[src/rtl/pcie_link_reset_ctrl.sv]
// pcie_link_reset_ctrl
// Watches the hard IP LTSSM state and sequences the application reset:
// app_rstn is released only after the link has sat in L0 for a debounce
// window, is pulled low again on link loss, and a hard IP restart pulse is
// requested when training stalls outside L0 for too long.
// Retrain (recovery entries from L0) and restart events are counted.
//
// Optional build macro: PCIE_LINK_CTRL_LED_EN adds the board LED outputs
// (and the gen2_speed / lane_act inputs that feed them).
//
// FSM states
//   state     | meaning
//   ----------+-----------------------------------------------------------
//   WAIT_L0   | link training; timeout timer running (frozen in compliance)
//   DEBOUNCE  | L0 seen, waiting for DEBOUNCE_CYC consecutive L0 cycles
//   LINK_UP   | link stable, application released
//   LINK_DOWN | link lost, application held in reset for HOLD_CYC cycles
//   RESTART   | hip_rst_req asserted for RST_PULSE cycles
//
// All timers are down-counters loaded with (length-1) on state entry; a
// state's timed exit is taken when the counter reads zero.

module pcie_link_reset_ctrl #(
   parameter int unsigned DEBOUNCE_CYC = 1024,
   parameter int unsigned TIMEOUT_CYC  = 2**24,
   parameter int unsigned HOLD_CYC     = 256,
   parameter int unsigned RST_PULSE    = 16,
   parameter int unsigned CNT_W        = 26
) (
   input  logic       pld_clk,
   input  logic       pcie_rstn,
   input  logic [4:0] ltssm,
`ifdef PCIE_LINK_CTRL_LED_EN
   input  logic       gen2_speed,
   input  logic [3:0] lane_act,
   output logic       L0_led,
   output logic       comp_led,
   output logic       gen2_led,
   output logic       alive_led,
   output logic [3:0] lane_active_led,
`endif
   output logic       app_rstn,
   output logic       link_up,
   output logic       hip_rst_req,
   output logic       compliance,
   output logic [7:0] retrain_cnt,
   output logic [3:0] restart_cnt,
   output logic [2:0] state
);

   typedef enum logic [2:0] {
      ST_WAIT_L0   = 3'd0,
      ST_DEBOUNCE  = 3'd1,
      ST_LINK_UP   = 3'd2,
      ST_LINK_DOWN = 3'd3,
      ST_RESTART   = 3'd4
   } state_t;

   localparam logic [4:0] LTSSM_L0     = 5'b01111;
   localparam logic [4:0] LTSSM_COMP   = 5'b00011;
   localparam logic [4:0] LTSSM_REC_LO = 5'b01100;
   localparam logic [4:0] LTSSM_REC_HI = 5'b01110;
   localparam logic [4:0] LTSSM_DOWN_HI = 5'b01011;

   localparam logic [CNT_W-1:0] DEB_LAST   = CNT_W'(DEBOUNCE_CYC - 1);
   localparam logic [CNT_W-1:0] TO_LAST    = CNT_W'(TIMEOUT_CYC - 1);
   localparam logic [CNT_W-1:0] HOLD_LAST  = CNT_W'(HOLD_CYC - 1);
   localparam logic [CNT_W-1:0] PULSE_LAST = CNT_W'(RST_PULSE - 1);

   logic             rst_meta_q;
   logic             rst_sync_n;
   logic [4:0]       ltssm_q;      // registered LTSSM code (ltssm_r)
   logic [4:0]       prev_q;       // previous ltssm_q, for recovery entry detect
   state_t           state_q, state_d;
   logic [CNT_W-1:0] cnt_q, cnt_d;
   logic [7:0]       retrain_q, retrain_d;
   logic [3:0]       restart_q, restart_d;
   logic             app_rstn_q;
   logic             hip_rst_req_q;
   logic             compliance_q;

   logic             is_l0;
   logic             is_comp;
   logic             is_recovery;
   logic             is_down;

   // Reset synchronizer: asserts immediately, releases two edges later.
   always_ff @(posedge pld_clk or negedge pcie_rstn) begin
      if (!pcie_rstn) begin
         rst_meta_q <= 1'b0;
         rst_sync_n <= 1'b0;
      end else begin
         rst_meta_q <= 1'b1;
         rst_sync_n <= rst_meta_q;
      end
   end

   // Capture the LTSSM code once; every decision uses the registered copy.
   always_ff @(posedge pld_clk or negedge rst_sync_n) begin
      if (!rst_sync_n) begin
         ltssm_q <= 5'b00000;
         prev_q  <= 5'b00000;
      end else begin
         ltssm_q <= ltssm;
         prev_q  <= ltssm_q;
      end
   end

   assign is_l0       = (ltssm_q == LTSSM_L0);
   assign is_comp     = (ltssm_q == LTSSM_COMP);
   assign is_recovery = (ltssm_q >= LTSSM_REC_LO) && (ltssm_q <= LTSSM_REC_HI);
   assign is_down     = (ltssm_q <= LTSSM_DOWN_HI);

   // Next-state, timer and event-counter logic.
   always_comb begin
      state_d   = state_q;
      cnt_d     = cnt_q;
      retrain_d = retrain_q;
      restart_d = restart_q;
      unique case (state_q)
         ST_WAIT_L0: begin
            if (is_l0) begin
               state_d = ST_DEBOUNCE;
               cnt_d   = DEB_LAST;
            end else if (is_comp) begin
               // compliance testing may last indefinitely; never time out
               cnt_d = cnt_q;
            end else if (cnt_q == '0) begin
               state_d = ST_RESTART;
               cnt_d   = PULSE_LAST;
               if (restart_q != 4'hF) restart_d = restart_q + 4'd1;
            end else begin
               cnt_d = cnt_q - 1'b1;
            end
         end
         ST_DEBOUNCE: begin
            if (!is_l0) begin
               state_d = ST_WAIT_L0;
               cnt_d   = TO_LAST;
            end else if (cnt_q == '0) begin
               state_d = ST_LINK_UP;
            end else begin
               cnt_d = cnt_q - 1'b1;
            end
         end
         ST_LINK_UP: begin
            if (is_down) begin
               state_d = ST_LINK_DOWN;
               cnt_d   = HOLD_LAST;
            end else if (is_recovery && (prev_q == LTSSM_L0)) begin
               if (retrain_q != 8'hFF) retrain_d = retrain_q + 8'd1;
            end
         end
         ST_LINK_DOWN: begin
            if (cnt_q == '0) begin
               state_d = ST_WAIT_L0;
               cnt_d   = TO_LAST;
            end else begin
               cnt_d = cnt_q - 1'b1;
            end
         end
         ST_RESTART: begin
            if (cnt_q == '0) begin
               state_d = ST_WAIT_L0;
               cnt_d   = TO_LAST;
            end else begin
               cnt_d = cnt_q - 1'b1;
            end
         end
         default: begin
            state_d = ST_WAIT_L0;
            cnt_d   = TO_LAST;
         end
      endcase
   end

   // FSM registers; outputs decoded from the next state so they move with state.
   always_ff @(posedge pld_clk or negedge rst_sync_n) begin
      if (!rst_sync_n) begin
         state_q       <= ST_WAIT_L0;
         cnt_q         <= TO_LAST;
         retrain_q     <= 8'd0;
         restart_q     <= 4'd0;
         app_rstn_q    <= 1'b0;
         hip_rst_req_q <= 1'b0;
         compliance_q  <= 1'b0;
      end else begin
         state_q       <= state_d;
         cnt_q         <= cnt_d;
         retrain_q     <= retrain_d;
         restart_q     <= restart_d;
         app_rstn_q    <= (state_d == ST_LINK_UP);
         hip_rst_req_q <= (state_d == ST_RESTART);
         compliance_q  <= is_comp;
      end
   end

   assign app_rstn    = app_rstn_q;
   assign link_up     = app_rstn_q;
   assign hip_rst_req = hip_rst_req_q;
   assign compliance  = compliance_q;
   assign retrain_cnt = retrain_q;
   assign restart_cnt = restart_q;
   assign state       = state_q;

`ifdef PCIE_LINK_CTRL_LED_EN
   logic [25:0] alive_q;
   logic        L0_led_q;
   logic        comp_led_q;
   logic        gen2_led_q;
   logic [3:0]  lane_led_q;

   // Board LEDs are active-low; alive_led blinks from a free-running counter.
   always_ff @(posedge pld_clk or negedge rst_sync_n) begin
      if (!rst_sync_n) begin
         alive_q    <= 26'd0;
         L0_led_q   <= 1'b0;
         comp_led_q <= 1'b0;
         gen2_led_q <= 1'b0;
         lane_led_q <= 4'd0;
      end else begin
         alive_q    <= alive_q + 26'd1;
         L0_led_q   <= ~is_l0;
         comp_led_q <= ~is_comp;
         gen2_led_q <= ~gen2_speed;
         lane_led_q <= ~lane_act;
      end
   end

   assign alive_led       = alive_q[25];
   assign L0_led          = L0_led_q;
   assign comp_led        = comp_led_q;
   assign gen2_led        = gen2_led_q;
   assign lane_active_led = lane_led_q;
`endif

endmodule

[config.mk]
export PLATFORM = asap7
export DESIGN_NAME = pcie_link_reset_ctrl
export DESIGN_NICKNAME = d
export VERILOG_FILES = /design/src/rtl/pcie_link_reset_ctrl.sv
export SDC_FILE = /design/constraint.sdc
export NUM_CORES = 1
export LEC_CHECK = 0
export BUFFER_PORTS_ARGS = -buffer_cell BUFx4_ASAP7_75t_R
export CAP_MARGIN = 20
export CORE_MARGIN = 1.5
export CORE_UTILIZATION = 35
export CORNER = TC
export CTS_BUF_LIST = BUFx8_ASAP7_75t_R BUFx16f_ASAP7_75t_R
export DETAILED_ROUTE_END_ITERATION = 10
export PLACE_DENSITY = 0.58
export SETUP_SLACK_MARGIN = 2.0
export SYNTH_ARGS = -nofsm -noshare
export SYNTH_HDL_FRONTEND = slang
export SYNTH_SLANG_ARGS = --single-unit
[constraint.sdc]
# times in ps, capacitances in fF
create_clock -name pld_clk -period 475 [get_ports pld_clk]
set_input_delay 71.25 -clock pld_clk [delete_from_list [all_inputs] [get_ports pld_clk]]
set_output_delay 71.25 -clock pld_clk [all_outputs]
set_load 1 [all_outputs]
Yosys cells after proc, flatten, opt, wreduce, memory -nomap -nowiden
Index checks and enable logic that the tools add are counted.

Register bits after elaboration: 56. Latch bits: 0. Memory bits (writable): 0. Memory bits (read-only): 0. Output and inout bits: 19. Logic and storage cells: 58. Memories: 0.

$add $sub $neg: 3. Multiply operators: 0. Div/mod/pow operators: 0. $lt $le $gt $ge: 3. Eq/ne operators: 14. Shift-type cells: 0. Mux-type cells: 16. Bitwise gates (word level): 3. Reduce and logical (&&, ||, !) cells: 8.

Operator list (number): $mux W26 (7); $pmux W26 S4 (1); $logic_not A26 Y1 (1); $sub A26 B1 Y26 const B (1); $mux W3 (7); $pmux W3 S4 (1); $eq A5 B4 Y1 const B (2); $le A5 B4 Y1 const B (2); $eq A3 B2 Y1 const B (3); $add A8 B1 Y8 const B (1); $ne A8 B8 Y1 const B (1); $eq A3 B3 Y1 const B (2); $ne A3 B3 Y1 const B (2); $eq A5 B2 Y1 const B (1); $ge A5 B4 Y1 const B (1); $reduce_and A5 Y1 (1); $add A4 B1 Y4 const B (1); $ne A4 B4 Y1 const B (1); $reduce_and A4 Y1 (1); $eq A3 B1 Y1 const B (1); $logic_not A3 Y1 (1); $not A1 Y1 (3); $reduce_and A3 Y1 (1); $logic_and A1 B1 Y1 (2); other kinds (2) (2).

Longest topological paths before layout
Gate-level depths: netlist of run 1.

Depth after elaboration: 6. Depth in mapped cells: 8. Gate-level depth less buffers: 6.

Worst setup path after synthesis of run 1
No wires, ideal clock.

Path kind: flip-flop to flip-flop. Start: register ltssm_q[2]. End: register cnt_q[23]. Arrival time: 304.2 ps. Slack: 144.8 ps. Cell stages (with the launch flop): 8. Buffers on the path: 1. Path through: DFFASRHQNx1 -> OR2x2 -> OR4x1 -> OR5x1 -> AND2x4 -> BUFx6f -> OA211x2 -> AOI21x1.

Longest elaborated chain between the ends: 3. Elaborated cells on any way between the ends: 10. Those cells by class: order compare: 1; eq/ne: 5; mux: 3; reduce/logical: 1.

RTL lines: from (decl) (line 72) `logic [4:0] ltssm_q;`; from (signal assigned) (line 104) `ltssm_q <= ltssm;`; $le A5 B4 Y1, or another cell as far along (line 112) `assign is_down = (ltssm_q <= LTSSM_DOWN_HI);`; $ne A2 B2 Y1 (no line), or another cell as far along; $reduce_and A3 Y1 (no line) or $pmux W26 S4 (tied branches); to (signal assigned) (line 189) `cnt_q <= cnt_d;`; to (decl) (line 75) `logic [CNT_W-1:0] cnt_q, cnt_d;`.

Several ways; a longest one is shown, not always the timed one. A chain may end at the register's enable or synchronous reset.

==> reports/qor.yml, run 1 <==
outcome: "finished, final reports clean"
cts_resized: 0
htree_levels: 2
port_buffers: 25
worst_ep_arrival_time_ps: 421
core_um2: 130.4
irDropWorstVdd_mv: 2.083
initial_core_util_pct: 35.62
synthFlopType: "DFFASRHQNx1"
start_kind: "flip-flop"
wl_m4_um: 50
ioPinCount: 26
viasPerCell: 6.468
antenna_cells: 0
drtIter0Drc: 51
path_max_fanout: 16
async_flop_share_pct: 100.0
drt-total-wl_um: 832
post_drt_wl_per_cell_um: 1.763
ant_nets: 0
synth_top_area_share_pct: 44.87
min_path_type: "input port to asynchronous set/reset pin"
path_cells: "INVx2, OR3x1, OR5x1, NAND2x1, OR2x4, OAI22x1"
synth-seq-cells: 55
synth.distinct_cells: 39
drive_gt1_share_pct: 29.38
cp_slowest_cell: "DFFASRHQNx1"
setup_viol: 0
synth_top_cell_by_area: "DFFASRHQNx1"
areaGrowthSynthToFinish_pct: 15.34
finalCritPeriodShare_pct: 79.34
drc: 0
fin_worst_skew_ps: 4.043
power_density_nw_per_um2: 7693
grt_max_degree: 29
synth.area.top_cells: "DFFASRHQNx1, OA21x2, AOI22x1"
die-area_um2: 210.9
worst-setup-path-type: "flip-flop to flip-flop"
syn_area_um2: 46.47
cts_buffers: 5
slowest_delay_ps: 92
grt_overflow_total: 0
ys_seq_area_share_pct: 44.87
cts.clk_slew.worst_paths_ps: 22
die_h_um: 14.52
rsz0062_at_grt: "false"
slew_headroom_pct: 48.46
worstMarginPinSlew_ps: 164.9
synth_warnings: 1
tritoncts: "built"
wl_m2_um: 351
place.gp.congestion: 0.5319
finalNetCount: 394
hpwl_um: 622.1
syn-instance-count: 313
vias: 3053
detail_route.first_pass.iterations: 2
ctsHoldBuffers: 0
m3_length_um: 409
cp-end-kind: "flip-flop"
nFillCells: 667
clk_latency_ps: 52
clk_path_buf_depth: 2
cp.required_ps: 519
track_usage_pct: 4.859
cts_root_buf: "BUFx8"
finalCriticalPeriod_ps: 376.9
ff2ff_setup_slack_ps: 98
fin_tns_setup_ps: 0
maxSlewViolCount: 0
p_total_uw: 412.3
syn_area_per_cell_um2: 0.1485
num_rows: 42
cts_setup_buffers: 0
grt_pass1_vias: 2766
grt_pass1_wl_mm: 1.354
cts_sinks: 55
leakagePower_nw: 41.45
maxCapViolations: 0
fp.dieW_um: 14.52
hold_violations: 0
fmax_ghz: 2.653
## sequential cells by signal, indices dropped and copies added, names as in the netlist, 2 cells and up
| signal | cells |
|---|---|
| cnt_q | 26 |
| retrain_cnt | 8 |
| ltssm_q | 5 |
| restart_cnt | 4 |
| state | 2 |
| prev_q | 5 |
## metrics by stage
stage               hold WS, ps  setup WS (ps)  std cells  utilization, %  instance area (µm²)
floorplan                 46.63          144.8        368               -                48.87
global placement          47.29          109.5        464           40.23                52.47
detailed placement        48.45          109.0        464           40.23                52.47
CTS                       10.32          101.1        472           41.09                53.60
global route              8.367          86.70        472           41.09                53.60
finish                    10.03          98.12        472           41.09                53.60
## layout make-up
type	count	area (µm²)	area share, %
sequential	55	20.85	38.90
clock buffer	5	0.8748	1.632
multi-input combinational	203	22.22	41.46
tap	84	2.449	4.570
clock inverter	3	0.2479	0.4625
inverter	39	1.779	3.319
tie	56	2.449	4.570
timing repair buffer	27	2.726	5.087
## synthesized netlist by cell type (2+ instances only)
| master | number |
|---|---|
| NAND3x1 | 4 |
| BUFx3 | 2 |
| BUFx6f | 4 |
| BUFx4f | 4 |
| BUFx2 | 5 |
| OAI22x1 | 6 |
| OR2x2 | 12 |
| AND4x2 | 6 |
| XOR2x2 | 7 |
| INVx2 | 4 |
| XNOR2x2 | 5 |
| DFFASRHQNx1 | 55 |
| AND3x1 | 14 |
| AOI211x1 | 2 |
| OAI21x1 | 8 |
| OA21x2 | 19 |
| INVx1 | 35 |
| AND5x1 | 4 |
| OA211x2 | 4 |
| AOI22x1 | 11 |
| AOI21x1 | 3 |
| AND4x1 | 7 |
| NOR2x1 | 7 |
| AND2x2 | 16 |
| AND2x4 | 2 |
| OR3x1 | 13 |
| OR4x1 | 8 |
| NAND2x1 | 18 |
| AO21x1 | 18 |
## kinds of logic (layout without fill, tap and decap cells)
family | Yosys count | after routing | synth area share [%]
AO/OA/AOI/OAI | 75 | 75 | 18.95
XOR/XNOR | 13 | 13 | 4.518
buffers and inverters | 54 | 74 | 7.217
flip-flops | 55 | 55 | 44.87
other | 1 | 56 | 0.09413
AND/OR/NAND/NOR | 115 | 115 | 24.35
## report_power, final
part,internal (mW),switching (mW),total [mW],leakage (nW)
clock,0.0392,0.0461,0.0853,1.48
combinational,0.0806,0.0750,0.156,31.2
sequential,0.134,0.0374,0.171,8.82
## final timing paths
kind | cells after the start | end | startpoint
setup / recovery | 6 | cnt_q[13] | hip_rst_req
hold / removal | 1 | rst_sync_n | pcie_rstn
setup reg to reg | 6 | cnt_q[13] | hip_rst_req
hold reg to reg | 1 | rst_sync_n | rst_meta_q
max in group asynchronous | 2 | compliance | rst_sync_n
min in group pld_clk | 1 | ltssm_q[2] | ltssm[2]
## per-layer routing
layer / part of all wire, % / GRT usage [%]
M2: 42 / 11.52
M3: 49 / 9.546
M4: 6.0 / 1.271
M5: 2.4 / 1.339
M6: 0 / 0
M7: 0 / 0
## layout by cell type, fill, tap and decap left out, types with 8 or more instances in the layout
| cell | count |
|---|---|
| OR3x1 | 13 |
| TIEHIx1 | 56 |
| INVx1 | 35 |
| OAI21x1 | 8 |
| OA21x2 | 19 |
| OR4x1 | 8 |
| BUFx4 | 25 |
| AND2x2 | 16 |
| NAND2x1 | 18 |
| DFFASRHQNx1 | 55 |
| AO21x1 | 18 |
| AOI22x1 | 11 |
| AND3x1 | 14 |
| OR2x2 | 12 |
## critical path, delay by kind of cell, from the launching register on
| family | cells | cell delay (ps) |
|---|---|---|
| and+or+nand+nor | 4 | 231 |
| AOI/OAI and AO/OA | 1 | 12 |
| buffers and inverters | 1 | 28 |
| DFF | 1 | 92 |
Note: power is estimated with default switching activity, not from simulation.
==> inputs of run 2 (changes only) <==
==> constraint.sdc (replaced) <==
# times in ps, capacitances in fF
create_clock -name pld_clk -period 386 [get_ports pld_clk]
set_input_delay 57.9 -clock pld_clk [delete_from_list [all_inputs] [get_ports pld_clk]]
set_output_delay 57.9 -clock pld_clk [all_outputs]
set_load 1 [all_outputs]
==> reports/qor.yml, run 2 (synthesized netlist as in run 1, its figures left out) <==
place_inst: 474  # +2.2%
grt_pass1_vias: 2767  # +0.036%
finalCritPeriodShare_pct: 90.90  # +12 points
hpwl_um: 616.2  # -0.95%
layout_commonest_cell: "TIEHIx1"
cts_setup_buffers: 0  # unchanged
fin_worst_skew_ps: 4.796  # +0.7535 ps
maxSlewViolCount: 0  # unchanged
drive_gt1_share_pct: 31.33  # +1.9 points
fin_tns_setup_ps: 0  # unchanged
die-area_um2: 210.9  # unchanged
detail_route.first_pass.iterations: 2  # unchanged
slew_headroom_pct: 33.54  # -15 points
slowest_delay_ps: 77  # -16 ps
viasPerCell: 6.364  # -1.6%
num_rows: 42  # unchanged
irDropWorstVdd_mv: 2.740  # +32%
hold_violations: 0  # unchanged
cp.required_ps: 429  # -90 ps
fin_util_pct: 41.91  # +0.82 points
track_usage_pct: 4.935  # +0.076 points
cts_sinks: 55  # unchanged
ant_nets: 0  # unchanged
largest_reg_flops: 26  # unchanged
final_cell_mix: "TIEHIx1, DFFASRHQNx1, INVx1"
port_buffers: 25  # unchanged
htree_levels: 2  # unchanged
rsz0062_at_grt: "false"
top_register: "cnt_q"
drtIter0Drc: 42  # -18%
pre_cts_ws_ps: 38.22  # -70.81 ps
cts_buffers: 5  # unchanged
instances_no_fill: 483  # +2.3%
antenna_cells: 0  # unchanged
maxCapViolations: 0  # unchanged
ioPinCount: 26  # unchanged
areaGrowthSynthToFinish_pct: 17.64
critPathTopFamily: "simple AND/OR/NAND/NOR gates"
clk_latency_ps: 52  # about the same
leakagePower_nw: 43.35  # +4.6%
post_drt_wl_per_cell_um: 1.706  # -3.2%
vias: 3074  # +0.69%
cts.clk_slew.worst_paths_ps: 23  # +2 ps
core_um2: 130.4  # unchanged
tritoncts: "built"
path_cells: "AND5x2, NAND3x1, OR5x1, NAND2x1, BUFx6f, AO21x1, AOI221x1"
worstMarginPinSlew_ps: 212.7  # +47.74 ps
path_max_fanout: 11  # -5
finalWorstSetupSlack_ps: 35.14  # -62.97 ps
fmax_ghz: 2.850  # +7.4%
die_h_um: 14.52  # unchanged
m3_length_um: 398  # -2.7%
grt_max_degree: 39  # +34%
clk_path_buf_depth: 2  # unchanged
hold-worst-slack_ps: 10.87  # +0.8391 ps
setup_viol: 0  # unchanged
outcome: "finished, final reports clean"
cts_root_buf: "BUFx8"
min_path_type: "input port to asynchronous set/reset pin"
place.gp.congestion: 0.5085  # -4.4%
dpl_cell_area_um2: 53.46  # +1.9%
cp_slowest_cell: "DFFASRHQNx1"
grt_pass1_wl_mm: 1.379  # +1.8%
worst-setup-path-type: "flip-flop to flip-flop"
initial_core_util_pct: 35.62  # unchanged
fin_area_um2: 54.66  # +2.0%
p_total_uw: 516.7  # +25%
drc: 0  # unchanged
power_density_nw_per_um2: 9452  # +23%
cp_num_buf_inv: 1  # unchanged
grt_overflow_total: 0  # unchanged
finalCriticalPeriod_ps: 350.9  # -26.03 ps
dr.max_layer_used: "M5"
cp-end-kind: "flip-flop"
worst_ep_arrival_time_ps: 394  # -27 ps
wl_m4_um: 56  # +12%
drt-total-wl_um: 824  # -0.96%
wl_m2_um: 349  # -0.57%
fp.dieW_um: 14.52  # unchanged
finalNetCount: 405  # +2.8%
start_kind: "flip-flop"
nFillCells: 674  # +1.0%
[run 2: cell count changes in the layout (fill, tap and decap cells not counted)]
cell / change
BUFx2: +1
BUFx3: +8
BUFx6f: +2
[run 2: cell type report]
cell class,instances,area [µm²],share of cell area [%]
inverter,39,1.779,3.254
tie,56,2.449,4.481
timing repair buffer,38,3.791,6.935
tap,84,2.449,4.481
clock inverter,3,0.2479,0.4535
sequential,55,20.85,38.14
multi-input combinational,203,22.22,40.65
clock buffer,5,0.8748,1.600
[run 2: worst paths after layout]
| path | startpoint | end | slack, ps | cells after the start |
|---|---|---|---|---|
| min in group pld_clk | ltssm[4] | ltssm_q[4] | 11 | 1 |
| worst min register to register | rst_meta_q | rst_sync_n | 47 | 1 |
| worst max-delay path | cnt_q[0] | cnt_q[17] | 35 | 7 |
| max in group asynchronous | rst_sync_n | cnt_q[18] | 192 | 1 |
| worst min-delay path | pcie_rstn | rst_meta_q | 11 | 2 |
| worst max register to register | cnt_q[0] | cnt_q[17] | 35 | 7 |
[run 2: timing repair]
action                    in CTS  in global routing
hold buffers                   1                  0
hold endpoints to repair       2                  0
gates resized for setup        0                  0
[run 2: power by group]
group | switching (mW) | total [mW] | internal [mW]
registers | 0.0373 | 0.202 | 0.165
clock network | 0.0576 | 0.106 | 0.0482
logic | 0.103 | 0.209 | 0.106
[run 2: worst register-to-register path, stage by stage, from the launching register on]
cell and delay (ps):
DFFASRHQNx1 77, AND5x2 58, NAND3x1 20, OR5x1 54, NAND2x1 57, BUFx6f 40, AO21x1 21, AOI221x1 15
[run 2: metal layers]
layer	vias to the layer above	GRT usage [%]
M1	1191	-
M2	1749	12.24
M3	116	9.057
M4	18	1.533
M5	0	1.358
M6	0	0
M7	-	0
==> inputs of run 3 (changes only) <==
==> constraint.sdc (replaced) <==
# times in ps, capacitances in fF
create_clock -name pld_clk -period 359 [get_ports pld_clk]
set_input_delay 53.85 -clock pld_clk [delete_from_list [all_inputs] [get_ports pld_clk]]
set_output_delay 53.85 -clock pld_clk [all_outputs]
set_load 1 [all_outputs]
==> reports/qor.yml, run 3 (synthesized netlist as in run 1, its figures left out) <==
htree_levels: 2  # unchanged
fp.dieW_um: 14.52  # unchanged
slew_headroom_pct: 34.68  # +1.1 points
layout_commonest_cell: "TIEHIx1"
tritoncts: "built"
hold-path-endpoint: "ltssm_q[2]"
num_rows: 42  # unchanged
worstHoldPathCells: 1
cts_root_buf: "BUFx8"
die-area_um2: 210.9  # unchanged
initial_core_util_pct: 35.62  # unchanged
power_density_nw_per_um2: 10160  # +7.5%
grt_pass1_wl_mm: 1.412  # +2.4%
fin_util_pct: 42.56  # +0.65 points
drtIter0Drc: 87  # +110%
finalCritPeriodShare_pct: 94.03  # +3.1 points
outcome: "finished, final reports clean"
finalNetCount: 416  # +2.7%
cts_sinks: 55  # unchanged
path_max_fanout: 10  # -1
fin_tns_setup_ps: 0  # unchanged
top_register: "cnt_q"
drive_gt1_share_pct: 33.17  # +1.8 points
nFillCells: 672  # -0.30%
seqCellArea_um2: 20.85  # unchanged
final_cell_mix: "TIEHIx1, DFFASRHQNx1, INVx1"
irDropWorstVdd_mv: 2.735  # -0.19%
ff2ff_setup_slack_ps: 21  # -14 ps
largest_reg_flops: 26  # unchanged
finalCriticalPeriod_ps: 337.6  # -13.30 ps
m3_length_um: 423  # +6.3%
drc: 0  # unchanged
p_total_uw: 564.0  # +9.2%
cts_resized: 0  # unchanged
rsz0062_at_grt: "false"
port_buffers: 25  # unchanged
die_h_um: 14.52  # unchanged
worst_ep_arrival_time_ps: 380  # -14 ps
maxSlewViolCount: 0  # unchanged
detail_route.first_pass.iterations: 3  # +1
grt_pass1_vias: 2863  # +3.5%
start_kind: "flip-flop"
place.gp.congestion: 0.5241  # +3.1%
antenna_cells: 0  # unchanged
setup_viol: 0  # unchanged
track_usage_pct: 5.021  # +0.086 points
ant_nets: 0  # unchanged
wl_m2_um: 377  # +8.0%
clk_latency_ps: 51  # about the same
worstReg2RegEnd: "cnt_q[17]"
min_path_type: "input port to flip-flop"
multi_input_area_um2: 22.22  # unchanged
grt_max_degree: 40  # +2.6%
hold_violations: 0  # unchanged
reg2reg_depth: 7  # unchanged
post_drt_wl_per_cell_um: 1.745  # +2.3%
ioPinCount: 26  # unchanged
areaGrowthSynthToFinish_pct: 19.46
clk_path_buf_depth: 2  # unchanged
maxCapViolations: 0  # unchanged
hold-worst-slack_ps: 9.412  # -1.455 ps
drt-total-wl_um: 862  # +4.6%
worst-setup-path-type: "flip-flop to flip-flop"
fin_worst_skew_ps: 4.334  # -0.4617 ps
core_um2: 130.4  # unchanged
wl_m4_um: 42  # -25%
hpwl_um: 651.7  # +5.8%
worstMarginPinSlew_ps: 209.0  # -3.627 ps
viasPerCell: 6.431  # +1.0%
cts_buffers: 5  # unchanged
vias: 3177  # +3.4%
cp-end-kind: "flip-flop"
fmax_ghz: 2.962  # +3.9%
grt_overflow_total: 0  # unchanged
rr_startpoint: "cnt_q[0]"
cts.clk_slew.worst_paths_ps: 21  # -2 ps
leakagePower_nw: 44.97  # +3.7%
cp.required_ps: 401  # -28 ps
min-delay-start: "ltssm[2]"
run 3: changes by cell type in the layout (fill, tap and decap cells not counted):
cell and change:
BUFx6f -1, INVx5 -2, INVx3 +2, BUFx3 +12
run 3: worst max-delay path by stage:
| stage | start | endpoint | slack, ps | cells past startpoint |
|---|---|---|---|---|
| final | cnt_q[0] | cnt_q[17] | 21 | 7 |
| after global routing | cnt_q[0] | cnt_q[17] | 7 | 7 |
| after CTS | cnt_q[0] | cnt_q[17] | 21 | 7 |
| after detailed placement | cnt_q[0] | cnt_q[17] | 24 | 7 |
| after global placement | cnt_q[0] | cnt_q[7] | 32 | 6 |
| after floorplan | ltssm_q[2] | cnt_q[23] | 29 | 7 |
run 3: layout make-up:
cell class              instances  share of cell area (%)
multi-input cells             203                   40.03
clock buffers                   5                   1.576
well taps                      84                   4.413
inverters                      39                   3.205
flip-flops and latches         55                   37.56
repair buffers                 49                   8.458
tie cells                      56                   4.413
clock inverters                 3                  0.3415
run 3: per-stage QoR:
step	setup WS, ps	std cells	area (µm²)
2_1_floorplan	28.83	368	48.87
3_3_place_gp	32.24	485	54.37
3_5_place_dp	24.20	485	54.37
4_1_cts	21.18	494	55.51
5_1_grt	6.916	494	55.51
6_report	21.44	494	55.51
run 3: routing by layer:
metal,share of wire (%),GRT usage (%),vias to the layer above
M7,0,0,-
M6,0,0,0
M5,2.1,1.203,0
M4,4.9,1.346,21
M3,49,9.589,103
M2,44,12.36,1840
M1,-,-,1213
run 3: critical path: stages (launching register included):
cell         delay (ps)
DFFASRHQNx1          76
AND5x2               58
NAND3x1              19
OR5x1                54
NAND2x1              47
BUFx3                38
AO21x1               20
AOI221x1             15
run 3: timing repair:
item                                   4_1_cts  5_1_grt
hold buffers                                 1        0
setup buffers                                0        0
endpoints found under the hold margin        2        0
run 3: where the power goes:
group | switching [mW] | internal [mW] | total [mW]
clock | 0.0595 | 0.0506 | 0.110
sequential | 0.0321 | 0.177 | 0.210
combinational | 0.121 | 0.123 | 0.244
